Note: the PDK is modified. The flow below ran on IHP SG13G2 with a modified .lib file, in which the cells' delays, pin capacitances and power were randomly rescaled. The results are therefore not those of the original IHP SG13G2. The other PDK files (.lef, .gds, wire RC) are unchanged.

===== config.mk =====
export PLATFORM = ihp-sg13g2
export DESIGN_NAME = tl_line_master
export DESIGN_NICKNAME = d
export VERILOG_FILES = /design/src/rtl/tl_line_master.sv
export SDC_FILE = /design/constraint.sdc
export NUM_CORES = 2
export LEC_CHECK = 0
export BUFFER_PORTS_ARGS = -buffer_cell sg13g2_buf_4
export CAP_MARGIN = 40
export CORE_MARGIN = 20
export CORE_UTILIZATION = 56
export CTS_BUF_LIST = sg13g2_buf_8
export DETAILED_ROUTE_END_ITERATION = 6
export LIB_FILES = /design/modified/sg13g2_stdcell_typ_1p20V_25C.lib
export PLACE_DENSITY_LB_ADDON = 0.2
export SYNTH_ARGS = -nofsm -noshare
export SYNTH_HDL_FRONTEND = slang
export SYNTH_SLANG_ARGS = --single-unit

===== constraint.sdc =====
create_clock -name clk -period 1.1 [get_ports clk]
set_input_delay 0.055 -clock clk [delete_from_list [all_inputs] [get_ports clk]]
set_output_delay 0.055 -clock clk [all_outputs]
set_load 0.02 [all_outputs]

===== src/rtl/tl_line_master.sv =====
// TL-UH line master: one Get (8 AccessAckData beats) or one 8-beat PutFullData burst
// per command, a single transaction outstanding, completion held until consumed.
module tl_line_master #(
    parameter int unsigned DATA_W    = 64,
    parameter int unsigned ADDR_W    = 64,
    parameter int unsigned BEATS     = 8,
    parameter logic [3:0]  SOURCE_ID = 4'd0,
    parameter int unsigned TIMEOUT   = 1024
) (
    input  logic                    clk,
    input  logic                    rst,
    input  logic                    req_valid,
    output logic                    req_ready,
    input  logic                    req_write,
    input  logic [ADDR_W-1:0]       req_addr,
    input  logic [DATA_W*BEATS-1:0] req_wdata,
    output logic                    resp_valid,
    input  logic                    resp_ready,
    output logic                    resp_write,
    output logic [DATA_W*BEATS-1:0] resp_rdata,
    output logic                    resp_denied,
    output logic                    resp_error,
    output logic [2:0]              a_opcode,
    output logic [2:0]              a_param,
    output logic [2:0]              a_size,
    output logic [3:0]              a_source,
    output logic [ADDR_W-1:0]       a_address,
    output logic [7:0]              a_mask,
    output logic [DATA_W-1:0]       a_data,
    output logic                    a_valid,
    input  logic                    a_ready,
    input  logic [2:0]              d_opcode,
    input  logic [1:0]              d_param,
    input  logic [2:0]              d_size,
    input  logic [3:0]              d_source,
    input  logic [1:0]              d_sink,
    input  logic                    d_denied,
    input  logic [DATA_W-1:0]       d_data,
    input  logic                    d_corrupt,
    input  logic                    d_valid,
    output logic                    d_ready
);

    localparam int unsigned LINE_W = DATA_W * BEATS;
    localparam int unsigned OFF_W  = $clog2(LINE_W / 8);
    localparam int unsigned BW     = (BEATS > 1) ? $clog2(BEATS) : 1;
    localparam int unsigned TW     = (TIMEOUT > 1) ? $clog2(TIMEOUT) : 1;

    localparam logic [BW-1:0] LAST_BEAT = BW'(BEATS - 1);
    localparam logic [TW-1:0] TMO_LAST  = TW'(TIMEOUT - 1);

    localparam logic [2:0] OP_GET       = 3'd4;
    localparam logic [2:0] OP_PUT_FULL  = 3'd0;
    localparam logic [2:0] OP_ACK       = 3'd0;
    localparam logic [2:0] OP_ACK_DATA  = 3'd1;

    typedef enum logic [2:0] {
        S_IDLE,
        S_GET_REQ,
        S_GET_DATA,
        S_PUT_DATA,
        S_PUT_ACK,
        S_RESP
    } state_e;

    state_e              state_q, state_d;
    logic [ADDR_W-1:0]   addr_q;
    logic [LINE_W-1:0]   wdata_q;
    logic [LINE_W-1:0]   rdata_q;
    logic                write_q;
    logic                denied_q;
    logic                error_q;
    logic [BW-1:0]       beat_cnt_q;
    logic [TW-1:0]       tmo_cnt_q;

    logic                in_d_wait;
    logic                d_fire;
    logic                d_bad;
    logic                tmo_hit;
    logic [2:0]          exp_d_op;
    logic [DATA_W-1:0]   put_beat;

    assign in_d_wait = (state_q == S_GET_DATA) || (state_q == S_PUT_ACK);
    assign d_fire    = in_d_wait && d_valid;
    assign exp_d_op  = (state_q == S_GET_DATA) ? OP_ACK_DATA : OP_ACK;
    assign d_bad     = (d_opcode != exp_d_op) || (d_source != SOURCE_ID);
    // Timeout fires on the TIMEOUT-th consecutive D-wait cycle with no beat offered.
    assign tmo_hit   = (TIMEOUT != 0) && in_d_wait && !d_valid && (tmo_cnt_q == TMO_LAST);

    always_ff @(posedge clk) begin
        if (rst) begin
            state_q <= S_IDLE;
        end else begin
            state_q <= state_d;
        end
    end

    always_comb begin
        state_d = state_q;
        unique case (state_q)
            S_IDLE: begin
                if (req_valid) begin
                    state_d = req_write ? S_PUT_DATA : S_GET_REQ;
                end
            end
            S_GET_REQ: begin
                if (a_ready) begin
                    state_d = S_GET_DATA;
                end
            end
            S_GET_DATA: begin
                if ((d_fire && (beat_cnt_q == LAST_BEAT)) || tmo_hit) begin
                    state_d = S_RESP;
                end
            end
            S_PUT_DATA: begin
                if (a_ready && (beat_cnt_q == LAST_BEAT)) begin
                    state_d = S_PUT_ACK;
                end
            end
            S_PUT_ACK: begin
                if (d_fire || tmo_hit) begin
                    state_d = S_RESP;
                end
            end
            S_RESP: begin
                if (resp_ready) begin
                    state_d = S_IDLE;
                end
            end
            default: state_d = S_IDLE;
        endcase
    end

    always_comb begin
        put_beat = '0;
        for (int unsigned i = 0; i < BEATS; i++) begin
            if (beat_cnt_q == BW'(i)) begin
                put_beat = wdata_q[DATA_W*i +: DATA_W];
            end
        end
    end

    always_comb begin
        req_ready  = 1'b0;
        a_valid    = 1'b0;
        d_ready    = 1'b0;
        resp_valid = 1'b0;
        a_opcode   = OP_GET;
        a_data     = '0;
        unique case (state_q)
            S_IDLE:     req_ready = 1'b1;
            S_GET_REQ:  a_valid   = 1'b1;
            S_GET_DATA: d_ready   = 1'b1;
            S_PUT_DATA: begin
                a_valid  = 1'b1;
                a_opcode = OP_PUT_FULL;
                a_data   = put_beat;
            end
            S_PUT_ACK:  d_ready    = 1'b1;
            S_RESP:     resp_valid = 1'b1;
            default: ;
        endcase
    end

    always_ff @(posedge clk) begin
        if (rst) begin
            addr_q     <= '0;
            wdata_q    <= '0;
            rdata_q    <= '0;
            write_q    <= 1'b0;
            denied_q   <= 1'b0;
            error_q    <= 1'b0;
            beat_cnt_q <= '0;
            tmo_cnt_q  <= '0;
        end else begin
            unique case (state_q)
                S_IDLE: begin
                    if (req_valid) begin
                        addr_q     <= {req_addr[ADDR_W-1:OFF_W], OFF_W'(0)};
                        wdata_q    <= req_wdata;
                        write_q    <= req_write;
                        rdata_q    <= '0;
                        denied_q   <= 1'b0;
                        error_q    <= 1'b0;
                        beat_cnt_q <= '0;
                        tmo_cnt_q  <= '0;
                    end
                end
                S_GET_REQ: begin
                    beat_cnt_q <= '0;
                    tmo_cnt_q  <= '0;
                end
                S_PUT_DATA: begin
                    tmo_cnt_q <= '0;
                    if (a_ready) begin
                        beat_cnt_q <= (beat_cnt_q == LAST_BEAT) ? '0 : beat_cnt_q + 1'b1;
                    end
                end
                S_GET_DATA, S_PUT_ACK: begin
                    if (d_fire) begin
                        tmo_cnt_q  <= '0;
                        beat_cnt_q <= beat_cnt_q + 1'b1;
                        if (d_bad) begin
                            error_q <= 1'b1;
                        end
                        if (d_denied || d_corrupt) begin
                            denied_q <= 1'b1;
                        end
                        if (state_q == S_GET_DATA) begin
                            for (int unsigned i = 0; i < BEATS; i++) begin
                                if (beat_cnt_q == BW'(i)) begin
                                    rdata_q[DATA_W*i +: DATA_W] <= d_data;
                                end
                            end
                        end
                    end else begin
                        tmo_cnt_q <= tmo_cnt_q + 1'b1;
                        if (tmo_hit) begin
                            error_q <= 1'b1;
                        end
                    end
                end
                default: ;
            endcase
        end
    end

    assign a_param     = '0;
    assign a_size      = 3'(OFF_W);
    assign a_source    = SOURCE_ID;
    assign a_address   = addr_q;
    assign a_mask      = '1;
    assign resp_write  = write_q;
    assign resp_rdata  = rdata_q;
    assign resp_denied = denied_q;
    assign resp_error  = error_q;

    logic unused_inputs;
    assign unused_inputs = ^{d_param, d_size, d_sink, req_addr[OFF_W-1:0]};

endmodule


===== ihp-sg13g2_excerpts/config.mk =====
# From ihp-sg13g2/config.mk (excerpt)
# A value set with ?= is a default, which the design's own settings replace.
export DONT_USE_CELLS += \
sg13g2_lgcp_1 \
sg13g2_sighold \
sg13g2_slgcp_1 \
sg13g2_dfrbp_2
export CORE_MARGIN ?= 17.5
export PLACE_DENSITY ?= 0.65
export MIN_ROUTING_LAYER    ?= Metal2
export MAX_ROUTING_LAYER    ?= Metal5

===== ihp-sg13g2_excerpts/tech.lef =====
# From ihp-sg13g2/lef/sg13g2_tech.lef (excerpt)
LAYER Metal2
  TYPE ROUTING ;
  DIRECTION VERTICAL ;
  PITCH 0.48 ;
  WIDTH 0.20 ;
END Metal2
LAYER Metal3
  TYPE ROUTING ;
  DIRECTION HORIZONTAL ;
  PITCH 0.42 ;
  WIDTH 0.20 ;
END Metal3
LAYER Metal4
  TYPE ROUTING ;
  DIRECTION VERTICAL ;
  PITCH 0.48 ;
  WIDTH 0.20 ;
END Metal4
LAYER Metal5
  TYPE ROUTING ;
  DIRECTION HORIZONTAL ;
  PITCH 0.42 ;
  WIDTH 0.20 ;
END Metal5
# From ihp-sg13g2/lef/sg13g2_stdcell.lef (excerpt)
SITE CoreSite
  CLASS CORE ;
  SIZE 0.48 BY 3.78 ;
END CoreSite

===== ihp-sg13g2_excerpts/setRC.tcl =====
# From ihp-sg13g2/setRC.tcl (excerpt)
# Resistance in kohm and capacitance in pF, per um of wire. Final timing uses extracted values instead.
set_layer_rc -layer Metal2 -resistance 2.53519E-03 -capacitance 1.69121E-04
set_layer_rc -layer Metal3 -resistance 1.54329E-03 -capacitance 1.82832E-04
set_layer_rc -layer Metal4 -resistance 6.31424E-04 -capacitance 1.66454E-04
set_layer_rc -layer Metal5 -resistance 6.84051E-04 -capacitance 8.57431E-05
set_wire_rc -signal -resistance 2.07259E-03 -capacitance 1.73072E-04
set_wire_rc -clock -resistance 2.48603E-03 -capacitance 1.44812E-04

===== ihp-sg13g2_excerpts/modified/cells.lib =====
/* modified .lib (not the original values) */
/* An excerpt, not the whole library; the values are the modified ones that the flow read. It holds,
   for a selection of cell families, the type with the most total area after synthesis. It also
   covers part of the worst setup path after synthesis. Delay tables are given for some arcs of that
   path, cut to the rows and columns near its slews and loads. Further tables are examples, with
   their first few index points only. Other cells, attributes and tables are omitted. */
/* /design/modified/sg13g2_stdcell_typ_1p20V_25C.lib (modified) */
library (sg13g2_stdcell_typ_1p20V_25C) {
  delay_model : table_lookup;
  capacitive_load_unit (1,pf);
  leakage_power_unit : "1pW";
  time_unit : "1ns";
  voltage_unit : "1V";
  input_threshold_pct_fall : 50;
  input_threshold_pct_rise : 50;
  nom_voltage : 1.2;
  output_threshold_pct_fall : 50;
  output_threshold_pct_rise : 50;
  slew_lower_threshold_pct_fall : 20;
  slew_lower_threshold_pct_rise : 20;
  slew_upper_threshold_pct_fall : 80;
  slew_upper_threshold_pct_rise : 80;
  power_lut_template (POWER_7x7ds1) {
    variable_1 : input_transition_time;
    variable_2 : total_output_net_capacitance;
  }
  lu_table_template (TIMING_DELAY_7x7ds1) {
    variable_1 : input_net_transition;
    variable_2 : total_output_net_capacitance;
  }
  power_lut_template (passive_POWER_7x1ds1) {
    variable_1 : input_transition_time;
  }
  cell (sg13g2_a21oi_1) {
    area : 9.072;
    cell_leakage_power : 171.716;
    pin (Y) {
      direction : "output";
      function : "!((A1*A2)+B1)";
      internal_power () {
        related_pin : "B1";
        rise_power (POWER_7x7ds1) {
          index_1 ("0.0186, 0.0966, 0.174");
          index_2 ("0.001, 0.0234");
          values ( \
            "0.00330717, 0.00396702", \
            "0.00321951, 0.00360002", \
            "0.00344661, 0.00348712" \
          );
        }
      }
    }
    pin (A1) {
      direction : "input";
      capacitance : 0.00373726;
    }
    pin (A2) {
      direction : "input";
      capacitance : 0.00378137;
    }
    pin (B1) {
      direction : "input";
      capacitance : 0.00356908;
    }
  }
  cell (sg13g2_a21oi_2) {
    area : 14.5152;
    pin (Y) {
      direction : "output";
      function : "!((A1*A2)+B1)";
      timing () {
        related_pin : "A2";
        timing_sense : negative_unate;
        timing_type : combinational;
        cell_rise (TIMING_DELAY_7x7ds1) {
          index_1 ("0.0186, 0.0966");
          index_2 ("0.001, 0.0468, 0.078");
          values ( \
            "0.0265176, 0.096576, 0.143548", \
            "0.0408453, 0.113805, 0.160843" \
          );
        }
      }
    }
    pin (A1) {
      direction : "input";
      capacitance : 0.00720817;
    }
    pin (A2) {
      direction : "input";
      capacitance : 0.00753955;
    }
    pin (B1) {
      direction : "input";
      capacitance : 0.00699374;
    }
  }
  cell (sg13g2_and2_1) {
    area : 9.072;
    cell_leakage_power : 198.158;
    pin (X) {
      direction : "output";
      function : "(A*B)";
      timing () {
        related_pin : "B";
        timing_sense : positive_unate;
        timing_type : combinational;
        cell_fall (TIMING_DELAY_7x7ds1) {
          index_1 ("0.0186, 0.0966, 0.174");
          index_2 ("0.001, 0.0234");
          values ( \
            "0.0559148, 0.107348", \
            "0.088603, 0.141065", \
            "0.109984, 0.163674" \
          );
        }
      }
    }
    pin (A) {
      direction : "input";
      capacitance : 0.00246628;
    }
    pin (B) {
      direction : "input";
      capacitance : 0.00246004;
    }
  }
  cell (sg13g2_buf_8) {
    area : 23.5872;
    cell_leakage_power : 720.398;
    pin (X) {
      direction : "output";
      function : "A";
      timing () {
        related_pin : "A";
        timing_sense : positive_unate;
        timing_type : combinational;
        cell_rise (TIMING_DELAY_7x7ds1) {
          index_1 ("0.0186, 0.0966");
          index_2 ("0.001, 0.1872, 0.312");
          values ( \
            "0.0335222, 0.0772266, 0.103547", \
            "0.0562071, 0.100617, 0.126848" \
          );
        }
      }
    }
    pin (A) {
      direction : "input";
      capacitance : 0.00865144;
    }
  }
  cell (sg13g2_dfrbpq_1) {
    area : 48.9888;
    cell_leakage_power : 500.306;
    pin (Q) {
      direction : "output";
      function : "IQ";
      timing () {
        related_pin : "CLK";
        timing_sense : non_unate;
        timing_type : rising_edge;
        cell_fall (TIMING_DELAY_7x7ds1) {
          index_1 ("0.0186, 0.0966, 0.174");
          index_2 ("0.001, 0.0234");
          values ( \
            "0.141942, 0.192389", \
            "0.176542, 0.227105", \
            "0.199803, 0.250338" \
          );
        }
      }
    }
    pin (CLK) {
      direction : "input";
      capacitance : 0.00371137;
      internal_power () {
        rise_power (passive_POWER_7x1ds1) {
          index_1 ("0.0186, 0.0966");
          values ( \
            "0.0169016, 0.0163106" \
          );
        }
      }
    }
    pin (D) {
      direction : "input";
      capacitance : 0.00190229;
    }
    pin (RESET_B) {
      direction : "input";
      capacitance : 0.00681612;
    }
    ff (IQ,IQN) {
      clear : "RESET_B'";
      clocked_on : "CLK";
      next_state : "D";
    }
  }
  cell (sg13g2_inv_1) {
    area : 5.4432;
    cell_leakage_power : 86.3144;
    pin (Y) {
      direction : "output";
      function : "!(A)";
      timing () {
        related_pin : "A";
        timing_sense : negative_unate;
        timing_type : combinational;
        cell_rise (TIMING_DELAY_7x7ds1) {
          index_1 ("0.0186, 0.0966, 0.174");
          index_2 ("0.001, 0.0234, 0.039");
          values ( \
            "0.0156292, 0.0645216, 0.0973841", \
            "0.0302734, 0.096808, 0.13098", \
            "0.0375891, 0.122383, 0.16054" \
          );
        }
      }
    }
    pin (A) {
      direction : "input";
      capacitance : 0.00378503;
    }
  }
  cell (sg13g2_mux2_1) {
    area : 18.144;
    cell_leakage_power : 394.142;
    pin (X) {
      direction : "output";
      function : "(!S*A0)+(S*A1)";
      timing () {
        related_pin : "A0";
        timing_sense : positive_unate;
        timing_type : combinational;
        cell_rise (TIMING_DELAY_7x7ds1) {
          index_1 ("0.0186, 0.0966, 0.174");
          index_2 ("0.001, 0.0234");
          values ( \
            "0.0606548, 0.114873", \
            "0.08792, 0.142394", \
            "0.106474, 0.161633" \
          );
        }
      }
    }
    pin (A0) {
      direction : "input";
      capacitance : 0.00272494;
    }
    pin (A1) {
      direction : "input";
      capacitance : 0.00282692;
    }
    pin (S) {
      direction : "input";
      capacitance : 0.0049493;
    }
  }
  cell (sg13g2_nand2_1) {
    area : 7.2576;
    cell_leakage_power : 106.432;
    pin (Y) {
      direction : "output";
      function : "!(A*B)";
      internal_power () {
        related_pin : "B";
        rise_power (POWER_7x7ds1) {
          index_1 ("0.0186, 0.0966, 0.174");
          index_2 ("0.001, 0.0234");
          values ( \
            "0.00249359, 0.0026822", \
            "0.00229858, 0.00250818", \
            "0.0024473, 0.00242935" \
          );
        }
      }
    }
    pin (A) {
      direction : "input";
      capacitance : 0.00323224;
    }
    pin (B) {
      direction : "input";
      capacitance : 0.00333549;
    }
  }
  cell (sg13g2_nand2_2) {
    area : 10.8864;
    pin (Y) {
      direction : "output";
      function : "!(A*B)";
      timing () {
        related_pin : "B";
        timing_sense : negative_unate;
        timing_type : combinational;
        cell_fall (TIMING_DELAY_7x7ds1) {
          index_1 ("0.0186, 0.0966, 0.174");
          index_2 ("0.001, 0.0468, 0.078");
          values ( \
            "0.0241487, 0.0958932, 0.143767", \
            "0.041296, 0.12251, 0.1709", \
            "0.0509229, 0.145226, 0.195808" \
          );
        }
      }
    }
    pin (A) {
      direction : "input";
      capacitance : 0.00626261;
    }
    pin (B) {
      direction : "input";
      capacitance : 0.00639871;
    }
  }
  cell (sg13g2_nor2b_1) {
    area : 9.072;
    cell_leakage_power : 162.823;
    pin (Y) {
      direction : "output";
      function : "!(A+!B_N)";
    }
    pin (A) {
      direction : "input";
      capacitance : 0.00271884;
    }
    pin (B_N) {
      direction : "input";
      capacitance : 0.00210731;
    }
  }
  cell (sg13g2_nor2b_2) {
    area : 12.7008;
    pin (Y) {
      direction : "output";
      function : "!(A+!B_N)";
      timing () {
        related_pin : "B_N";
        timing_sense : positive_unate;
        timing_type : combinational;
        cell_fall (TIMING_DELAY_7x7ds1) {
          index_1 ("0.0186, 0.0966, 0.174");
          index_2 ("0.001, 0.0468");
          values ( \
            "0.0427303, 0.079164", \
            "0.0651724, 0.102246", \
            "0.080204, 0.11813" \
          );
        }
      }
    }
    pin (A) {
      direction : "input";
      capacitance : 0.00527463;
    }
    pin (B_N) {
      direction : "input";
      capacitance : 0.00249284;
    }
  }
  cell (sg13g2_o21ai_1) {
    area : 9.072;
    cell_leakage_power : 159.566;
    pin (Y) {
      direction : "output";
      function : "!((A1+A2)*B1)";
      timing () {
        related_pin : "A1";
        timing_sense : negative_unate;
        timing_type : combinational;
        cell_rise (TIMING_DELAY_7x7ds1) {
          index_1 ("0.0186, 0.0966");
          index_2 ("0.001, 0.0234");
          values ( \
            "0.0387681, 0.129704", \
            "0.055302, 0.148499" \
          );
        }
      }
    }
    pin (A1) {
      direction : "input";
      capacitance : 0.00404586;
    }
    pin (A2) {
      direction : "input";
      capacitance : 0.00400872;
    }
    pin (B1) {
      direction : "input";
      capacitance : 0.00385156;
    }
  }
  cell (sg13g2_or2_1) {
    area : 9.072;
    cell_leakage_power : 139.023;
    pin (X) {
      direction : "output";
      function : "(A+B)";
      timing () {
        related_pin : "A";
        timing_sense : positive_unate;
        timing_type : combinational;
        cell_rise (TIMING_DELAY_7x7ds1) {
          index_1 ("0.0186, 0.0966");
          index_2 ("0.001, 0.0234, 0.039");
          values ( \
            "0.0293107, 0.0636173, 0.0862025", \
            "0.0486358, 0.0832146, 0.105827" \
          );
        }
      }
    }
    pin (A) {
      direction : "input";
      capacitance : 0.00261688;
    }
    pin (B) {
      direction : "input";
      capacitance : 0.00243495;
    }
  }
  cell (sg13g2_tiehi) {
    area : 7.2576;
    cell_leakage_power : 55.7435;
    pin (L_HI) {
      direction : "output";
      function : "1";
    }
  }
  cell (sg13g2_xnor2_1) {
    area : 14.5152;
    cell_leakage_power : 276.569;
    pin (Y) {
      direction : "output";
      function : "!(A^B)";
      timing () {
        related_pin : "A";
        timing_sense : non_unate;
        timing_type : combinational;
        cell_rise (TIMING_DELAY_7x7ds1) {
          index_1 ("0.0186, 0.0966, 0.174");
          index_2 ("0.001, 0.0234");
          values ( \
            "0.0337256, 0.115577", \
            "0.0508014, 0.135521", \
            "0.0614093, 0.152748" \
          );
        }
      }
    }
    pin (A) {
      direction : "input";
      capacitance : 0.0059591;
    }
    pin (B) {
      direction : "input";
      capacitance : 0.00539361;
    }
  }
}

Results with the modified .lib:
== Yosys cells after proc, flatten, opt, wreduce, memory -nomap -nowiden ==
Index checks and enable logic that the tools add are counted.
Storage, ports and cells
  output and inout bits: 668
  latch bits: 0
  memory bits (read-only): 0
  word-level logic and storage cells: 136
  input port bits: 663
  memories: 0
  memory bits (writable): 0
  register bits: 1101
Cells by class
  div/mod/pow operators: 0
  reductions and logical operators: 33
  shift-type cells: 0
  eq/ne operators: 34
  $lt $le $gt $ge: 0
  mux-type cells: 51
  multipliers: 0
  add/sub/neg operators: 2
  bitwise logic cells: 0
Operator list (count)
  $mux 512: 3
  $mux 64: 17
  $pmux 512 s2: 1
  $reduce_and 5->1: 8
  $mux 3: 11
  $pmux 10 s3: 1
  $ne 2x1->1 const B: 13
  $mux 10: 2
  $eq 3x3->1 const B: 6
  $pmux 3 s6: 1
  $eq 3x2->1 const B: 4
  $pmux 3 s4: 1
  $reduce_and 4->1: 3
  $mux 1: 11
  $add 10x1->10 const B: 1
  $eq 10x10->1 const B: 1
  $ne 2x2->1 const B: 5
  $reduce_bool 4->1: 2
  $eq 3x1->1 const B: 2
  $logic_not 3->1: 2
  $reduce_and 6->1: 1
  $logic_and 1x1->1: 5
  $logic_or 1x1->1: 5
  $pmux 1 s2: 2
  other kinds (10): 12

== Logic depth before layout (Yosys ltp) ==
  depth after elaboration: 10
  gate-level depth with buffers: 10
  depth with buffers taken out: 5

== Least setup slack after synthesis ==
OpenSTA, ideal clock, no wires.
  path kind: flip-flop to flip-flop
  start: reg beat_cnt_q[1]
  end: reg rdata_q[132], in the netlist resp_rdata[132]
  arrival: 691 ps
  stages on the path, launching flop included: 11
  path slack: 300 ps
  required time: 991 ps
  path buffers: 5
  clock period less this slack: 800 ps
  library setup time: 109 ps
  path through: dfrbpq_1 buf_16 nor2b_2 buf_8 and2_1 buf_8 o21ai_1 buf_8 buf_16 nand2_2 a21oi_2
Between the ends
  word-level cells in the longest chain between the ends: 3
RTL lines
  from (decl): RTL line 73  | logic [BW-1:0] beat_cnt_q;
  from (signal assigned): RTL line 197  | beat_cnt_q <= (beat_cnt_q == LAST_BEAT) ? '0 : beat_cnt_q + 1'b1;
  from (signal assigned): RTL line 203  | beat_cnt_q <= beat_cnt_q + 1'b1;
  $eq 3x2->1: RTL line 212  | if (beat_cnt_q == BW'(i)) begin
  $ne 2x1->1 (no line)
  $reduce_and 5->1 (no line)
  to (signal, indexed assignment): RTL line 213  | rdata_q[DATA_W*i +: DATA_W] <= d_data;
  to (decl): RTL line 69  | logic [LINE_W-1:0] rdata_q;
Every way passes these cells.
A chain may end at the register's enable or synchronous reset.

== Final worst setup path ==
  start: reg beat_cnt_q[2]
  end: out a_data[31]
Between the ends
  word-level cells in the longest chain between the ends: 10
  elaborated cells between the ends (all ways): 17
  classes of those cells: 7 x eq/ne; 9 x mux; 1 x reduce/logical
RTL lines
  $logic_not 3->1: RTL line 138  | if (beat_cnt_q == BW'(i)) begin
  $mux 64 (7 in a row): RTL line 138
  $mux 64 (*): RTL line 138
  $mux 64 (*): RTL line 151  | unique case (state_q)
  to (decl): RTL line 29  | output logic [DATA_W-1:0] a_data,
Mark *: on every way between the ends. The rest lies on a longest branch, timed or not.

== The excerpt's cells in the synthesized netlist ==
Instances and area
  dfrbpq_1: count 1101, area 53936.7 um^2
  nand2_1: count 1441, area 10458.2 um^2
  a21oi_1: count 1009, area 9153.6 um^2
  buf_8: count 193, area 4552.3 um^2
  nand2_2: count 241, area 2623.6 um^2
  a21oi_2: count 128, area 1857.9 um^2
  nor2b_1: count 59, area 535.2 um^2
  mux2_1: count 16, area 290.3 um^2
  o21ai_1: count 26, area 235.9 um^2
  and2_1: count 16, area 145.2 um^2
  inv_1: count 10, area 54.4 um^2
  nor2b_2: count 3, area 38.1 um^2
  or2_1: count 2, area 18.1 um^2
  xnor2_1: count 1, area 14.5 um^2
  tiehi: count 1, area 7.3 um^2
  types not in the excerpt (23): count 1323, area 14042.1 um^2
  all cells: count 5570, area 97963.6 um^2

== Slew, load and delay along the worst setup path after synthesis ==
OpenSTA, ideal clock, no wires.
Launch
  path kind: flip-flop to flip-flop
  launch clock arrival: 0.0000 ns
Arcs
  dfrbpq_1: arc CLK to Q, transitions rise to fall, input slew 0.0000 ns, load capacitance 0.0169 pF, arc delay 0.1696 ns
  buf_16: arc A to X, transitions fall to fall, input slew 0.0554 ns, load capacitance 0.0357 pF, arc delay 0.0521 ns
  nor2b_2: arc B_N to Y, transitions fall to fall, input slew 0.0143 ns, load capacitance 0.0085 pF, arc delay 0.0475 ns
  buf_8: arc A to X, transitions fall to fall, input slew 0.0189 ns, load capacitance 0.0149 pF, arc delay 0.0408 ns
  and2_1: arc B to X, transitions fall to fall, input slew 0.0128 ns, load capacitance 0.0085 pF, arc delay 0.0707 ns
  buf_8: arc A to X, transitions fall to fall, input slew 0.0337 ns, load capacitance 0.0369 pF, arc delay 0.0498 ns
  o21ai_1: arc A1 to Y, transitions fall to rise, input slew 0.0179 ns, load capacitance 0.0088 pF, arc delay 0.0702 ns
  buf_8: arc A to X, transitions rise to rise, input slew 0.0710 ns, load capacitance 0.1189 pF, arc delay 0.0767 ns
  buf_16: arc A to X, transitions rise to rise, input slew 0.0436 ns, load capacitance 0.0667 pF, arc delay 0.0487 ns
  nand2_2: arc B to Y, transitions rise to fall, input slew 0.0189 ns, load capacitance 0.0074 pF, arc delay 0.0343 ns
  a21oi_2: arc A2 to Y, transitions fall to rise, input slew 0.0358 ns, load capacitance 0.0019 pF, arc delay 0.0310 ns
End of the path
  arrival: 0.6913 ns
  required time: 0.9914 ns
  path slack: 0.3000 ns

Results with the modified .lib:
==> flow_metrics.py <==
metrics = {
    "yosys": {
        "synthesis.instances": 5570,
        "yosys_warnings": 1,
        "ys_seq_elements": 1101,
        "yosysSeqAreaShare": 0.551,
        "count_of_cell_types_in_the_netlist": 38,
        "post_synth_instance_area_um2": 98000,
        "synthesis.area_per_instance_um2": 17.6,
        "most_used_flip_flop_cell_after_synthesis": "dfrbpq_1",
    },
    "pwr": {
        "ir_drop_mv": 46.7,
        "power_density_nw_per_um2": 1280,
        "leakage_nw": 3510,
        "totalPowerFinal_mw": 182,
    },
    "clock_network": {
        "ctsRootBufferMaster": "buf_8",
        "cts_max_level": 5,
        "ctsLongestPathBuffers": 4,
        "cts-buffers-inserted": 187,
        "cts_tree": "built",
        "insertion_delay_ns": 0.28,
        "tritoncts_num_sinks": 1101,
        "clk_pin_slew_ns": 0.03,
    },
    "cells_and_area": {
        "final_layout_size_suffix_gt1_frac": 0.251,
        "layout.filler_cells": 5407,
        "area_of_the_multi_input_gates_um2": 34400,
        "finalNetCount": 9861,
        "seqCellArea_um2": 53900,
        "mostFrequentLayoutCell": "nand2_1",
        "most-common-layout-cells": "nand2_1 (1437), buf_4 (1313), tiehi (1111), dfrbpq_1 (1097), a21oi_1 (1004)",
        "synthesis_to_layout_area_growth_pct": 45.3,
        "layoutNonFillerInstCount": 9211,
    },
    "worst_setup_path": {
        "reg2reg_depth": 10,
        "required_ns": 1.04,
        "cp_max_fo": 8,
        "critPathArrivalTime_ns": 1.16,
        "worstSetupEndpointType": "primary output",
        "crit_path_start_kind": "register",
        "critPathKind": "register to primary output",
    },
    "sta": {
        "rsz0062_at_grt": "true",
        "max_fanout_violation_count": 1,
        "min_period_over_period": 1.10,
        "rel_slew_slack": 0.909,
        "timing.clock.skew_ns": 0.0196,
        "final_critical_path_setup_slack_ns": -0.111,
        "min_period_ns": 1.21,
        "setup_viol": 50,
        "max_clock_freq_ghz": 0.826,
        "transition_time_at_the_pin_with_the_least_slew_margin_ns": 0.229,
        "final_max_slew_viol_count": 0,
        "timing.final.hold_violations": 0,
        "setup-tns-final_ns": -2.01,
    },
    "global_route": {
        "first_global_vias": 56400,
        "grt_max_degree": 17,
        "first_pass_grt_wire_length_um": 494000,
        "antenna_found_initial": 11,
        "grt_usage": 0.209,
        "grt_remaining_overflow": 0,
    },
    "floorplan": {
        "floorplan.die.width_um": 458,
        "fp-row-count": 109,
        "die_h_um": 458,
        "tapcell.inserted": 0,
        "floorplan.core_area_um2": 172000,
        "floorplan.io_pins": 1331,
        "die-area_um2": 210000,
        "floorplan.initialDensity": 0.569,
    },
    "detailed_routing": {
        "num_vias": 62200,
        "initialDrtViolationCount": 8093,
        "ant_nets": 0,
        "finalWirelength_um": 386000,
        "avgViaCountPerCell": 6.76,
        "remaining_drc_errors": 0,
        "detail_route.wl_per_cell_um": 41.9,
        "drt-pass1-iter-count": 5,
    },
    "placed_design": {
        "dp_worst_setup_slack_ns": -0.000586,
        "placedCellCount": 8248,
        "placement.io_buffers": 1291,
        "place_congestion": 0.630,
        "hpwlAfterDp_um": 243000,
    },
    "status": {
        "status": "finished with violations",
        "violations": "fanout limit, setup timing",
    },
    "worst_hold_path": {
        "worstHoldPathType": "input pin to register",
        "min_path_cells": 4,
    },
    "job": {
        "drv_cap": 0,
    },
}
metal layers:
metal   routed length (µm)  share of wire  GRT usage  up-vias
Metal5                4500          0.012    0.00538        -
Metal4               63800           0.17     0.0489      387
Metal3              151000           0.39      0.304     6504
Metal2              166000           0.43      0.502    29500
Metal1                   -              -          -    25900
per-stage QoR:
stage | util | hold WS [ns] | area [µm²]
floorplan | - | 0.127 | 106000
global placement | 0.715 | 0.166 | 123000
detailed placement | 0.715 | 0.168 | 123000
CTS | 0.815 | 0.0517 | 140000
global route | 0.826 | 0.0586 | 142000
finish | 0.826 | 0.121 | 142000
sequential cells by signal, summed over array words and instances, names as in the netlist:
register / count
state_q: 3
wdata_q: 512
tmo_cnt_q: 10
resp_error: 1
resp_write: 1
beat_cnt_q: 3
resp_rdata: 512
resp_denied: 1
a_address: 58
worst paths after layout:
path	start	endpoint	slack (ns)
setup / recovery	beat_cnt_q[2]	a_data[31]	-0.11
hold / removal	req_addr[48]	a_address[48]	0.12
setup reg to reg	state_q[1]	wdata_q[329]	0.02
hold reg to reg	resp_rdata[195]	resp_rdata[195]	0.24
power by group:
part | switching, mW | internal [mW]
Sequential | 3.62 | 97.3
Combinational | 27.5 | 22.2
Clock | 12.9 | 18.1
Total | 44.0 | 138
cells in the mapped netlist (4+ instances only):
cell type,n,area share
nand2_1,1441,0.11
dfrbpq_1,1101,0.55
a21oi_1,1009,0.093
nand3_1,527,0.049
nand2_2,241,0.027
a22oi_1,227,0.025
buf_1,219,0.016
buf_8,193,0.046
a21oi_2,128,0.019
buf_2,96,0.0089
buf_4,83,0.012
nor2b_1,59,0.0055
nand4_1,55,0.0061
buf_16,34,0.016
o21ai_1,26,0.0024
nor2_1,25,0.0019
and2_1,16,0.0015
mux2_1,16,0.0030
a221oi_1,11,0.0016
inv_1,10,0.00056
nor2_2,7,0.00078
nand2b_1,6,0.00056
nor3_1,6,0.00056
a21o_1,5,0.00065
mux4_1,5,0.0019
nand3b_1,4,0.00052
nor3_2,4,0.00067
critical path: stages (launching register included):
cell	delay [ns]
dfrbpq_2	0.20
inv_4	0.04
buf_8	0.04
and2_2	0.08
buf_4	0.05
buf_8	0.05
buf_8	0.05
a22oi_1	0.06
nand4_1	0.17
nor2b_2	0.09
buf_8	0.05
timing repair:
item	in CTS	in global routing
setup endpoints to repair	66	503
hold buffers	645	0
pin swaps	115	105
setup buffers	69	83
endpoints found under the hold margin	1094	0
resized for setup	271	179
cloned	0	0
kinds of logic (layout without fill, tap and decap cells):
logic type             count (synthesis)  in the layout  synth area share
flip-flops                          1101           1101             0.551
other                                  2           1129          0.000148
AND/OR/NAND/NOR                     2400           2400             0.201
buffers and inverters                638           3152             0.100
multiplexers                          21             21           0.00491
XOR/XNOR                               1              1          0.000148
AO/OA/AOI/OAI                       1407           1407             0.142
area by class of cell:
class / instances / area share
sequential: 1101 / 0.379
timing repair buffer: 2939 / 0.288
multi-input combinational: 3829 / 0.242
tie: 1127 / 0.0575
clock buffer: 197 / 0.0326
inverter: 13 / 0.000663
clock inverter: 3 / 0.000115
antenna: 2 / 0.0000765
Note: power is estimated with default switching activity, not from simulation.
